<file path="config.mk">
export PLATFORM = ihp-sg13g2
export DESIGN_NAME = top_level_flat
export DESIGN_NICKNAME = d
export VERILOG_FILES = /design/src/rtl/top_level_pkg.sv /design/src/rtl/top_level_if.sv /design/src/rtl/top_level_data_mem.sv /design/src/rtl/top_level.sv /design/src/flat_wrapper.sv
export SDC_FILE = /design/constraint.sdc
export NUM_CORES = 1
export LEC_CHECK = 0
export ABC_CLOCK_PERIOD_IN_PS = 900
export BUFFER_PORTS_ARGS = -buffer_cell sg13g2_buf_2
export CAP_MARGIN = 20
export CORE_AREA = 25 25 88 91
export DETAILED_ROUTE_END_ITERATION = 10
export DIE_AREA = 0 0 113 116
export MAX_ROUTING_LAYER = Metal4
export PLACE_DENSITY = 0.5
export SLEW_MARGIN = 15
export SYNTH_ARGS = -nofsm -noshare
export SYNTH_HDL_FRONTEND = slang
export SYNTH_SLANG_ARGS = --single-unit
</file>
<file path="constraint.sdc">
create_clock -name Clk -period 0.9 [get_ports Clk]
set_clock_uncertainty 0.15 [all_clocks]
set_input_delay 0 -clock Clk [delete_from_list [all_inputs] [get_ports Clk]]
set_output_delay 0 -clock Clk [all_outputs]
set_load 0.1 [all_outputs]
</file>
<file path="src/rtl/top_level_pkg.sv">
// Shared definitions for the message-encryption engine: FSM states,
// memory map constants and the per-byte cipher/parity helper.
package top_level_pkg;

  typedef enum logic [2:0] {
    IDLE,
    LD_PRE,
    LD_TAP,
    LD_INIT,
    ENC,
    DONE
  } state_t;

  localparam logic [7:0] MSG_BASE   = 8'd0;
  localparam logic [7:0] PRE_ADDR   = 8'd61;
  localparam logic [7:0] TAP_ADDR   = 8'd62;
  localparam logic [7:0] SEED_ADDR  = 8'd63;
  localparam logic [7:0] OUT_BASE   = 8'd64;
  localparam int         NUM_BYTES  = 64;
  localparam logic [7:0] MSG_MAX    = 8'd61;
  localparam logic [7:0] ASCII_BIAS = 8'h20;

  // XOR the 7-bit payload with the keystream, then tag bit 7 with its parity.
  function automatic logic [7:0] enc_byte(input logic [6:0] p, input logic [6:0] s);
    logic [6:0] c;
    c = p ^ s;
    return {^c, c};
  endfunction

endpackage

</file>
<file path="src/rtl/top_level_if.sv">
// Start/Ack handshake between a controller (master) and the engine (slave).
interface top_level_if;
  logic Start;
  logic Ack;

  modport master (output Start, input Ack);
  modport slave  (input Start, output Ack);
endinterface

</file>
<file path="src/rtl/top_level_data_mem.sv">
// 256x8 data memory: combinational read, synchronous write, never reset.
module data_mem (
  input  logic       clk,
  input  logic       we,
  input  logic [7:0] waddr,
  input  logic [7:0] wdata,
  input  logic [7:0] raddr,
  output logic [7:0] rdata
);

  logic [7:0] Core [0:255];

  always @(posedge clk) begin
    if (we) Core[waddr] <= wdata;
  end

  assign rdata = Core[raddr];

endmodule

</file>
<file path="src/rtl/top_level.sv">
// Encryption engine: loads config from memory, then writes 64 LFSR-enciphered,
// parity-tagged bytes to the upper half of the memory and raises Ack.
module top_level
  import top_level_pkg::*;
(
  input  logic        Clk,
  input  logic        Reset,
  top_level_if.slave  ctl
);

  state_t     state;
  logic [5:0] idx;
  logic [6:0] lfsr;
  logic [7:0] pre;
  logic [6:0] taps;
  logic       ack;

  logic [7:0] rd_addr;
  logic [7:0] rd_data;
  logic [7:0] wr_addr;
  logic [7:0] wr_data;
  logic       wr_en;
  logic [7:0] msg_off;
  logic       msg_valid;
  logic [6:0] plain;

  data_mem DM1 (
    .clk   (Clk),
    .we    (wr_en),
    .waddr (wr_addr),
    .wdata (wr_data),
    .raddr (rd_addr),
    .rdata (rd_data)
  );

  // Message byte i-pre is in range only once the preamble is over and before the padding ends.
  always_comb begin
    msg_off   = {2'b00, idx} - pre;
    msg_valid = ({2'b00, idx} >= pre) && (msg_off <= (MSG_MAX - 8'd1));
    case (state)
      LD_PRE:  rd_addr = PRE_ADDR;
      LD_TAP:  rd_addr = TAP_ADDR;
      LD_INIT: rd_addr = SEED_ADDR;
      default: rd_addr = MSG_BASE + msg_off;
    endcase
    plain   = msg_valid ? (rd_data[6:0] - ASCII_BIAS[6:0]) : 7'd0;
    wr_en   = (state == ENC) && !ctl.Start;
    wr_addr = OUT_BASE + {2'b00, idx};
    wr_data = enc_byte(plain, lfsr);
  end

  // Abort via Start=1 outranks every other transition, including the last ENC step.
  always_ff @(posedge Clk or negedge Reset) begin
    if (!Reset) begin
      state <= IDLE;
      ack   <= 1'b0;
      idx   <= '0;
      lfsr  <= '0;
      pre   <= '0;
      taps  <= '0;
    end else if (state != IDLE && ctl.Start) begin
      state <= IDLE;
      ack   <= 1'b0;
    end else begin
      case (state)
        IDLE: begin
          if (!ctl.Start) state <= LD_PRE;
        end
        LD_PRE: begin
          pre   <= rd_data;
          state <= LD_TAP;
        end
        LD_TAP: begin
          taps  <= rd_data[6:0];
          state <= LD_INIT;
        end
        LD_INIT: begin
          lfsr  <= rd_data[6:0];
          idx   <= '0;
          state <= ENC;
        end
        ENC: begin
          lfsr <= {lfsr[5:0], ^(lfsr & taps)};
          idx  <= idx + 6'd1;
          if (idx == 6'(NUM_BYTES - 1)) begin
            state <= DONE;
            ack   <= 1'b1;
          end
        end
        DONE: begin
          ack <= 1'b1;
        end
        default: begin
          state <= IDLE;
          ack   <= 1'b0;
        end
      endcase
    end
  end

  assign ctl.Ack = ack;

endmodule

</file>
<file path="src/flat_wrapper.sv">
// flat-port wrapper written by rule: the top's interface ports become plain ports
module top_level_flat import top_level_pkg::*;
  (Clk, Reset, ctl_Start, ctl_Ack);
  top_level_if ctl_i ();
  input  logic Clk;
  input  logic Reset;
  input wire logic [$bits(ctl_i.Start)-1:0] ctl_Start;
  output wire logic [$bits(ctl_i.Ack)-1:0] ctl_Ack;
  assign ctl_i.Start = ctl_Start;
  assign ctl_Ack = ctl_i.Ack;
  top_level u_core (.Clk(Clk), .Reset(Reset), .ctl(ctl_i));
endmodule
</file>
==> results of run 1 <==
==> layout by cell type, fill, tap and decap left out, drive strengths merged, types with 2 or more instances in the layout <==
cell type    instances
a21oi                2
and2                 5
buf                 23
dfrbpq              10
dlygate4sd3          2
inv                  2
mux2                 5
nand2b               2
nand3                3
nand3b               2
nand4                3
nor2                 3
o21ai                4
xnor2                4
==> logic make-up after synthesis <==
logic type,count (synthesis)
AOI/OAI and AO/OA,7
muxes,5
and+or+nand+nor,24
buffers and inverters,4
xor gates and xnor gates,5
DFF,10
==> flip-flops by register name, summed over array words and instances, names as in the netlist <==
signal,cells
u_core.state,3
u_core.idx,6
u_core.ctl.Ack,1
==> worst max-delay path by stage <==
| stage | from | to | slack (ns) | cells past startpoint |
|---|---|---|---|---|
| after floorplan | u_core.state[0]$_DFFE_PN0P_ | u_core.idx[3]$_DFFE_PN0P_ | -0.1 | 4 |
| after detailed placement | u_core.state[0]$_DFFE_PN0P_ | u_core.idx[3]$_DFFE_PN0P_ | -0.15 | 4 |
| after global routing | u_core.state[0]$_DFFE_PN0P_ | u_core.idx[5]$_DFFE_PN0P_ | -0.19 | 4 |
| final | u_core.state[0]$_DFFE_PN0P_ | u_core.idx[4]$_DFFE_PN0P_ | -0.13 | 5 |
| after global placement | u_core.state[0]$_DFFE_PN0P_ | u_core.idx[3]$_DFFE_PN0P_ | -0.13 | 4 |
| after CTS | u_core.state[1]$_DFFE_PN0P_ | u_core.idx[3]$_DFFE_PN0P_ | -0.15 | 4 |
==> routing by layer <==
metal,up-vias,global-route usage [%],share of wire (%)
Metal2,187,4.712,56
Metal5,-,-,0
Metal1,246,-,-
Metal4,0,0,0.37
Metal3,4,2.912,44
==> worst max-delay path, stage by stage (launching register included) <==
cell and delay, ns:
dfrbpq_2 0.20, nor3_2 0.17, buf_1 0.11, nand4_1 0.10, mux2_1 0.16, inv_1 0.03
==> where the power goes <==
part | total (mW) | switching, mW | internal (mW)
sequential | 0.674 | 0.0190 | 0.654
combinational | 0.210 | 0.131 | 0.0797
clock | 0.174 | 0.0947 | 0.0788
==> metrics by stage <==
stage / hold WS [ns] / TNS, ns / cell area [um2] / utilization (%)
after floorplan: -0.09728 / -0.2914 / 990.7 / -
after global placement: 0.1159 / -0.5783 / 1098 / 27.38
after detailed placement: 0.1271 / -0.6328 / 1098 / 27.38
after global routing: 0.05919 / -1.085 / 1190 / 29.68
final: 0.03017 / -0.5912 / 1190 / 29.68
after CTS: 0.02254 / -0.7366 / 1179 / 29.41
==> repair_timing <==
action                                  4_1_cts  5_1_grt
setup buffers                                 3        1
hold endpoints to repair                      9        0
resized for setup                             0        2
hold buffers                                  2        0
pin swaps                                     6        2
endpoints found under the setup margin        8        8
==> final cells by class <==
cell class / instances / area (um2)
Timing Repair Buffer: 21 / 177.8
Sequential cell: 10 / 495.3
Clock buffer: 4 / 34.47
Fill cell: 273 / 2820
Multi-Input combinational cell: 41 / 471.7
Inverter: 2 / 10.89
==> results.md, run 1 <==
- Status: complete, but fails checks
- Failing checks: negative setup slack
- DRC Markers: 0
- Io pins: 4
- H-tree levels: 1
- Power Density: 888.4 nW/um2
- Main synth FF type: dfrbpq_1
- Post-Syn Instances: 55
- Largest net degree at the start of global routing: 9
- Unrepaired setup endpoints after global routing: true
- Max Cap Viol: 0
- Syn Nets: 58
- Chip height: 116 um
- Final Cycle Share: 114.2%
- HP Class: input pin to flip-flop
- Setup Crit Path Kind: flip-flop to flip-flop
- CTS root buffer: buf_2
- R2R depth: 5
- Final min period: 1.027 ns
- Std-Cell Rows: 17
- Worst flop-to-flop path startpoint: u_core.state[0]$_DFFE_PN0P_
- # nets final: 82
- Mapped Avg Cell Area: 17.91 um2
- Max FO, Critical Path: 6
- Synth area leaders: dfrbpq_1 50%, mux2_1 9.2%, xnor2_1 5.9%, and2_1 4.6%, o21ai_1 3.7%
- Fin. max-slew vios: 0
- Hold Crit Endpoint: u_core.idx[0]$_DFFE_PN0P_
- Port bufs: 3
- Setup WS pre-CTS: -0.1489 ns
- Compound-Gate Fraction of Synth Area: 6.626%
- Endpoints failing setup: 8
- Hold Startpoint: ctl_Start
- Critical Path RT: 0.81 ns
- Drt first pass iters: 4
- Die area: 13110 um2
- Placed Cells incl. Taps: 69
- Seq cells post-synth: 10
- Critical Path AT: 0.93 ns
- Placer Congestion: 0.5628
- Leak pwr: 179.7 nW
- Worst-path clk slew: 0.06 ns
- DRT iter0 DRCs: 13
- Worst-margin pin slew: 0.2152 ns
- N_diodes: 0
- Layout area overhead: 20.81%
- Clock sinks: 10
- Worst IR Drop VDD: 0.003654 V
- Xor/xnor share of the synthesized area: 7.367%
- Worst Setup End Kind: flip-flop
- Post-synthesis sequential area ratio: 49.73%
- Setup ws final: -0.1274 ns
- Largest area contributor in the netlist: dfrbpq_1
- Commonest cells post-synth: 10 x dfrbpq_1, 5 x and2_1, 5 x mux2_1
- CTS Buf Count: 3
- R2R Path End: u_core.idx[4]$_DFFE_PN0P_
- Vias in the first global route: 469
- Clk buf depth: 2
- Die width: 113 um
- Wl on Metal2: 903 um
- Top-count cell post-synth: dfrbpq_1
- Hpwl dp: 1.169 mm
- Register-to-register path setup slack: -0.13 ns
- Share of the synthesized area in the top cell type: 49.73%
- Gr ovfl total: 0
- N_taps: 0
- Max Freq: 973.3 MHz
- Final wirelength: 1.621 mm
- Share of cells above drive strength 1: 16.67%
- Starting Density: 24.57%
- Final hold violations: 0
- Avg Vias per Cell: 5.603
- Slew headroom: 91.42%
- Vias: 437
- Skew-Pair Late Insertion Delay: 0.16 ns
- Simple-gate share of the synthesized area: 24.31%
- CP startpoint kind: flip-flop
- Metal4 WL post-DR: 6 um
- Yosys cell types: 22
- DR WL Metal3: 711 um
- Synth warn: 1
- Hold depth: 5
- Non-filler instance count after layout: 78
- Number of antenna violations at the first check in global routing: 0
- Main combinational cell family by area after synthesis: simple AND/OR/NAND/NOR gates
- Mapped cell area: 985.2 um2
- Core Box Area: 4010 um2
- Gr usage total: 2.570%
- Pwr Total: 1.057 mW
- CTS tree: done
- First-pass GRT wire length: 2.635 mm
- Routed Antenna Nets: 0
- Routed len/inst: 20.78 um
- Max-fanout violation count: 0
- Mux cell area share after synthesis: 9.208%
Power figures use the tool's default switching activity.
==> run 2, diff against run 1 <==
- GPL_TIMING_DRIVEN: unset -> 0
==> run 2 against run 1 <==
The flow still finishes with violations (negative setup slack); clock power about the same; via count grew 14%; hold slack better by 0.021 ns; utilization up 2.7 points; first-iteration DRC count grew to 5.3 times the previous value; global-route usage is 0.39 points higher; largest cell class unchanged; wire length up 14%.
==> results.md, run 2 (same netlist as run 1, synthesis figures left out) <==
- Final min period: 1.038 ns (+0.01050 ns)
- Gr ovfl total: 0 (unchanged)
- Final Cycle Share: 115.3% (+1.2 points)
- Clk buf depth: 2 (unchanged)
- Endpoints failing setup: 8 (unchanged)
- Vias: 498 (+14%)
- Failing checks: negative setup slack
- Crit-path cells: nor3_2 -> buf_1 -> nand4_1 -> xnor2_1 -> mux2_1
- Power Density: 854.9 nW/um2 (-3.8%)
- Slew headroom: 91.43% (about the same)
- CTS tree: done
- Vias in the first global route: 495 (+5.5%)
- Routed len/inst: 22.17 um (+6.7%)
- HP Class: input pin to flip-flop
- Drt first pass iters: 4 (unchanged)
- Metal2 usage: 5.626% (+0.91 points)
- Metal3 Usage GRT: 3.191% (+0.28 points)
- H-tree levels: 1 (unchanged)
- Unrepaired setup endpoints after global routing: true
- Max Freq: 963.5 MHz (-1.0%)
- Non-filler instance count after layout: 83 (+6.4%)
- GRT Metal4 Usage: 0% (unchanged)
- Port bufs: 3 (unchanged)
- Worst Setup End Kind: flip-flop
- Leak pwr: 174.8 nW (-2.8%)
- Final hold violations: 0 (unchanged)
- Placer Congestion: 0.5633 (about the same)
- Max-fanout violation count: 0 (unchanged)
- Routed Antenna Nets: 0 (unchanged)
- Die area: 13110 um2 (unchanged)
- Commonest non-fill, non-tap cell in the layout: buf_1
- Worst IR Drop VDD: 0.003411 V (-6.7%)
- Max Cap Viol: 0 (unchanged)
- Starting Density: 24.57% (unchanged)
- DRT iter0 DRCs: 69 (+56)
- DR WL Metal3: 808 um (+14%)
- Metal4 WL post-DR: 22 um (+270%)
- Wl on Metal2: 1.010 mm (+12%)
- Status: complete, but fails checks
- Core Box Area: 4010 um2 (unchanged)
- Fin. max-slew vios: 0 (unchanged)
- Clock sinks: 10 (unchanged)
- # nets final: 87 (+6.1%)
- Largest net degree at the start of global routing: 9 (unchanged)
- First-pass GRT wire length: 2.988 mm (+13%)
- Final setup TNS: -0.6996 ns (-0.1084 ns)
- N_diodes: 0 (unchanged)
- Avg Vias per Cell: 6.000 (+7.1%)
- Biggest register: u_core.idx
- CP startpoint kind: flip-flop
- Layout area overhead: 31.86%
- Max reg flops: 6 (unchanged)
- Worst-path clk slew: 0.06 ns (about the same)
- Commonest cells after routing, fill and taps aside: 14 x buf_1, 11 x buf_2, 7 x dfrbpq_2
- Skew-Pair Late Insertion Delay: 0.16 ns (about the same)
- Critical Path RT: 0.81 ns (about the same)
- Setup WS pre-CTS: -0.1929 ns (-0.04398 ns)
- CTS Buf Count: 3 (unchanged)
- Slowest cell on crit path: dfrbpq_2
- Number of antenna violations at the first check in global routing: 0 (unchanged)
- Die width: 113 um (unchanged)
- CP peak stage delay: 0.20 ns (about the same)
- Max FO, Critical Path: 3 (-3)
- Chip height: 116 um (unchanged)
- Share of cells above drive strength 1: 31.33% (+15 points)
- Worst-margin pin slew: 0.2150 ns (-0.0002167 ns)
- Io pins: 4 (unchanged)
- N_taps: 0 (unchanged)
- Placed Cells incl. Taps: 61 (-12%)
- Std-Cell Rows: 17 (unchanged)
- CTS root buffer: buf_2
- DRC Markers: 0 (unchanged)
- Critical Path AT: 0.94 ns (about the same)
- Gr usage total: 2.959% (+0.39 points)
- Hpwl dp: 1.098 mm (-6.0%)
- Setup Crit Path Kind: flip-flop to flip-flop
- GR peak layer: Metal2
- Register-to-register path setup slack: -0.14 ns (about the same)
- Setup ws final: -0.1379 ns (-0.01050 ns)
- Final wirelength: 1.840 mm (+14%)
==> run 2: area by class of cell <==
type                       instances  area [um2]
timing repair buffer              25       246.8
buffer                             1       23.59
fill                             277        2711
inverter                           2       10.89
multi-input combinational         41       480.8
sequential                        10       502.6
clock buffer                       4       34.47
==> run 2: path summary, 6_finish.rpt <==
check                                             from                          end  cells past startpoint
max                        u_core.state[1]$_DFFE_PN0P_    u_core.idx[3]$_DFFE_PN0P_                      5
max in group asynchronous                        Reset    u_core.idx[4]$_DFFE_PN0P_                      3
min                                          ctl_Start    u_core.idx[5]$_DFFE_PN0P_                      5
min in group asynchronous                        Reset  u_core.state[1]$_DFFE_PN0P_                      2
min reg2reg                 u_core.ctl.Ack$_DFFE_PN0P_   u_core.ctl.Ack$_DFFE_PN0P_                      2
max reg2reg                u_core.state[1]$_DFFE_PN0P_    u_core.idx[3]$_DFFE_PN0P_                      5
==> run 2: layer usage <==
layer | vias up | part of all wire [%]
Metal4 | 0 | 1.2
Metal5 | - | 0
Metal2 | 234 | 55
Metal3 | 8 | 44
Metal1 | 256 | -
==> run 2: report_power, final <==
part | switching, mW | internal, mW
registers | 0.0189 | 0.656
clock network | 0.0978 | 0.0788
logic | 0.146 | 0.112
total | 0.263 | 0.848
==> run 2: timing repair <==
| action | CTS | global route |
|---|---|---|
| pin swaps | 10 | 9 |
| hold buffers | 2 | 0 |
| cloned | 0 | 0 |
| setup buffers | 11 | 6 |
| setup endpoints to repair | 10 | 17 |
| resized for setup | 13 | 8 |
| hold endpoints to repair | 6 | 0 |
==> run 2: critical path: cells and delay by family, from the launching register on <==
family	cells	cell delay, ns
muxes	1	0.11
xor gates and xnor gates	1	0.12
and+or+nand+nor	2	0.23
DFF	1	0.20
buffers and inverters	1	0.12
==> run 2: per-stage QoR <==
step                hold WS, ns  power (mW)  cell area (um2)  util [%]
global placement        0.02408      0.8692             1018     25.38
floorplan              -0.09728      0.8293            990.7         -
CTS                     0.02402       1.089             1237     30.86
finish                  0.05074       1.111             1299     32.40
global route            0.07329       1.157             1299     32.40
detailed placement      0.02450      0.8772             1040     25.93
==> run 3, diff against run 2 <==
--- a/config.mk
+++ b/config.mk
@@ -16,2 +16,3 @@
 export PLACE_DENSITY = 0.5
+export RECOVER_POWER = 25
 export SLEW_MARGIN = 15
--- a/constraint.sdc
+++ b/constraint.sdc
@@ -4,2 +4,2 @@
 set_output_delay 0 -clock Clk [all_outputs]
-set_load 0.1 [all_outputs]
+set_load 0.01 [all_outputs]
==> run 3 against run 2 <==
The run still ends with negative setup slack unresolved; clock power is essentially flat; sequential share of layout area grew 2.1 points; count of clock-buffer cells in the layout unchanged; power shrank 7.9%; highest routed layer unchanged.
==> results.md, run 3 (same netlist as run 1, synthesis figures left out) <==
- Final Cycle Share: 114.8% (-0.51 points)
- CTS tree: done
- Share of cells above drive strength 1: 24.36% (-7.0 points)
- Gr ovfl total: 0 (unchanged)
- Skew-Pair Late Insertion Delay: 0.16 ns (about the same)
- Family with the most delay on the worst path: simple AND/OR/NAND/NOR gates
- Port bufs: 3 (unchanged)
- Worst-margin pin slew: 0.2413 ns (+0.02630 ns)
- Setup Crit Path Kind: flip-flop to flip-flop
- Fin. max-slew vios: 0 (unchanged)
- Vias in the first global route: 463 (-6.5%)
- Chip height: 116 um (unchanged)
- Worst IR Drop VDD: 0.005001 V (+47%)
- Worst-path clk slew: 0.06 ns (about the same)
- Crit-path cells: nor3_2 -> buf_2 -> nand4_1 -> xnor2_1 -> mux2_1
- CP peak stage delay: 0.21 ns (about the same)
- Clock sinks: 10 (unchanged)
- Unrepaired setup endpoints after global routing: true
- Core Box Area: 4010 um2 (unchanged)
- Routed len/inst: 21.63 um (-2.4%)
- Max-fanout violation count: 0 (unchanged)
- Drt first pass iters: 4 (unchanged)
- Critical Path AT: 0.94 ns (about the same)
- Clk buf depth: 2 (unchanged)
- Worst Setup SP: u_core.state[1]$_DFFE_PN0P_
- Slowest cell on crit path: dfrbpq_2
- Critical path buffer and inverter count: 1 (unchanged)
- HP Class: input pin to flip-flop
- Layout area overhead: 24.68%
- # nets final: 82 (-5.7%)
- Hpwl dp: 1.100 mm (+0.23%)
- Max reg flops: 6 (unchanged)
- Routed Antenna Nets: 0 (unchanged)
- Max FO, Critical Path: 4 (+1)
- CP startpoint kind: flip-flop
- Number of antenna violations at the first check in global routing: 0 (unchanged)
- Max Freq: 967.8 MHz (+0.44%)
- Worst Setup End Kind: flip-flop
- Status: complete, but fails checks
- Largest net degree at the start of global routing: 9 (unchanged)
- Final min period: 1.033 ns (-0.004597 ns)
- Slew headroom: 90.38% (-1.0 points)
- Leak pwr: 178.4 nW (+2.1%)
- Non-filler instance count after layout: 78 (-6.0%)
- Min Hold Slack: 0.05873 ns (+0.007984 ns)
- Critical Path RT: 0.80 ns (about the same)
- Final hold violations: 0 (unchanged)
- Commonest cells after routing, fill and taps aside: 12 x buf_1, 8 x buf_2, 6 x dfrbpq_2
- Final core occ: 30.63% (-1.8 points)
- Std-Cell Rows: 17 (unchanged)
- Pwr Total: 1.022 mW (-7.9%)
- N_taps: 0 (unchanged)
- DRT iter0 DRCs: 18 (-74%)
- Final setup TNS: -0.6979 ns (+0.001704 ns)
- Cell depth of the worst setup path: 5 (unchanged)
- Die area: 13110 um2 (unchanged)
- Biggest register: u_core.idx
- R2R Path End: u_core.idx[3]$_DFFE_PN0P_
- First-pass GRT wire length: 2.656 mm (-11%)
- Failing checks: negative setup slack
- CTS root buffer: buf_2
- R2R depth: 5 (unchanged)
- Worst flop-to-flop path startpoint: u_core.state[1]$_DFFE_PN0P_
- Gr usage total: 2.538% (-0.42 points)
- Vias: 463 (-7.0%)
- Endpoints failing setup: 8 (unchanged)
- Max Cap Viol: 0 (unchanged)
- DRC Markers: 0 (unchanged)
- Placed Cells incl. Taps: 61 (unchanged)
- Die width: 113 um (unchanged)
- Fill cells: 274 (-1.1%)
- Register-to-register path setup slack: -0.13 ns (about the same)
- Power Density: 832.4 nW/um2 (-2.6%)
- Final wirelength: 1.687 mm (-8.3%)
- N_diodes: 0 (unchanged)
- Placer Congestion: 0.5683 (+0.89%)
- Commonest non-fill, non-tap cell in the layout: buf_1
- Starting Density: 24.57% (unchanged)
- Avg Vias per Cell: 5.936 (-1.1%)
- Setup ws final: -0.1333 ns (+0.004597 ns)
- CTS Buf Count: 3 (unchanged)
- Io pins: 4 (unchanged)
- CP Capture Point: u_core.idx[3]$_DFFE_PN0P_
- H-tree levels: 1 (unchanged)
run 3: cell types whose count changed in the layout (fill, tap and decap cells not counted), sizes merged:
cell	change
buf	-5
run 3: final cells by class:
type | count | area [um2] | share of cell area [%]
clock buffer | 4 | 34.47 | 2.806
timing repair buffer | 19 | 192.3 | 15.66
inverter | 2 | 10.89 | 0.8863
buffer | 2 | 18.14 | 1.477
sequential | 10 | 500.8 | 40.77
multi-input combinational | 41 | 471.7 | 38.40
run 3: worst min-delay path by stage:
| stage | start | endpoint | slack [ns] | depth (start not counted) |
|---|---|---|---|---|
| floorplan | ctl_Start | u_core.state[2]$_DFFE_PN0P_ | -0.1 | 1 |
| global placement | ctl_Start | u_core.state[2]$_DFFE_PN0P_ | 0.03 | 2 |
| detailed placement | ctl_Start | u_core.state[2]$_DFFE_PN0P_ | 0.02 | 2 |
| CTS | ctl_Start | u_core.idx[0]$_DFFE_PN0P_ | 0.02 | 5 |
| global route | ctl_Start | u_core.idx[4]$_DFFE_PN0P_ | 0.09 | 6 |
| finish | ctl_Start | u_core.idx[4]$_DFFE_PN0P_ | 0.06 | 6 |
run 3: metal layers:
layer	track usage (%)	vias up	wire [um]
Metal5	-	-	0
Metal4	0	0	41
Metal3	3.275	10	795
Metal2	4.149	205	850
Metal1	-	248	-
run 3: where the power goes:
group	internal [mW]	switching (mW)
logic	0.0925	0.0825
registers	0.653	0.0177
clock network	0.0789	0.0981
total	0.824	0.198
run 3: repair_timing:
action / 4_1_cts / 5_1_grt
resized for setup: 11 / 1
pin swaps: 5 / 5
hold buffers: 2 / 0
hold endpoints to repair: 6 / 0
setup buffers: 10 / 1
setup endpoints to repair: 10 / 8
run 3: worst min-delay path: stages:
cell and delay (ns):
buf_2 0.07, nor3_2 0.05, buf_1 0.07, nand4_1 0.04, mux2_1 0.10, inv_1 0.03
run 3: per-stage QoR:
stage          setup slack (ns)  instance area (um2)
6_report                -0.1333                 1228
5_1_grt                 -0.2031                 1228
4_1_cts                 -0.1354                 1223
3_5_place_dp            -0.1908                 1038
3_3_place_gp            -0.1654                 1016
2_1_floorplan          -0.09596                988.8
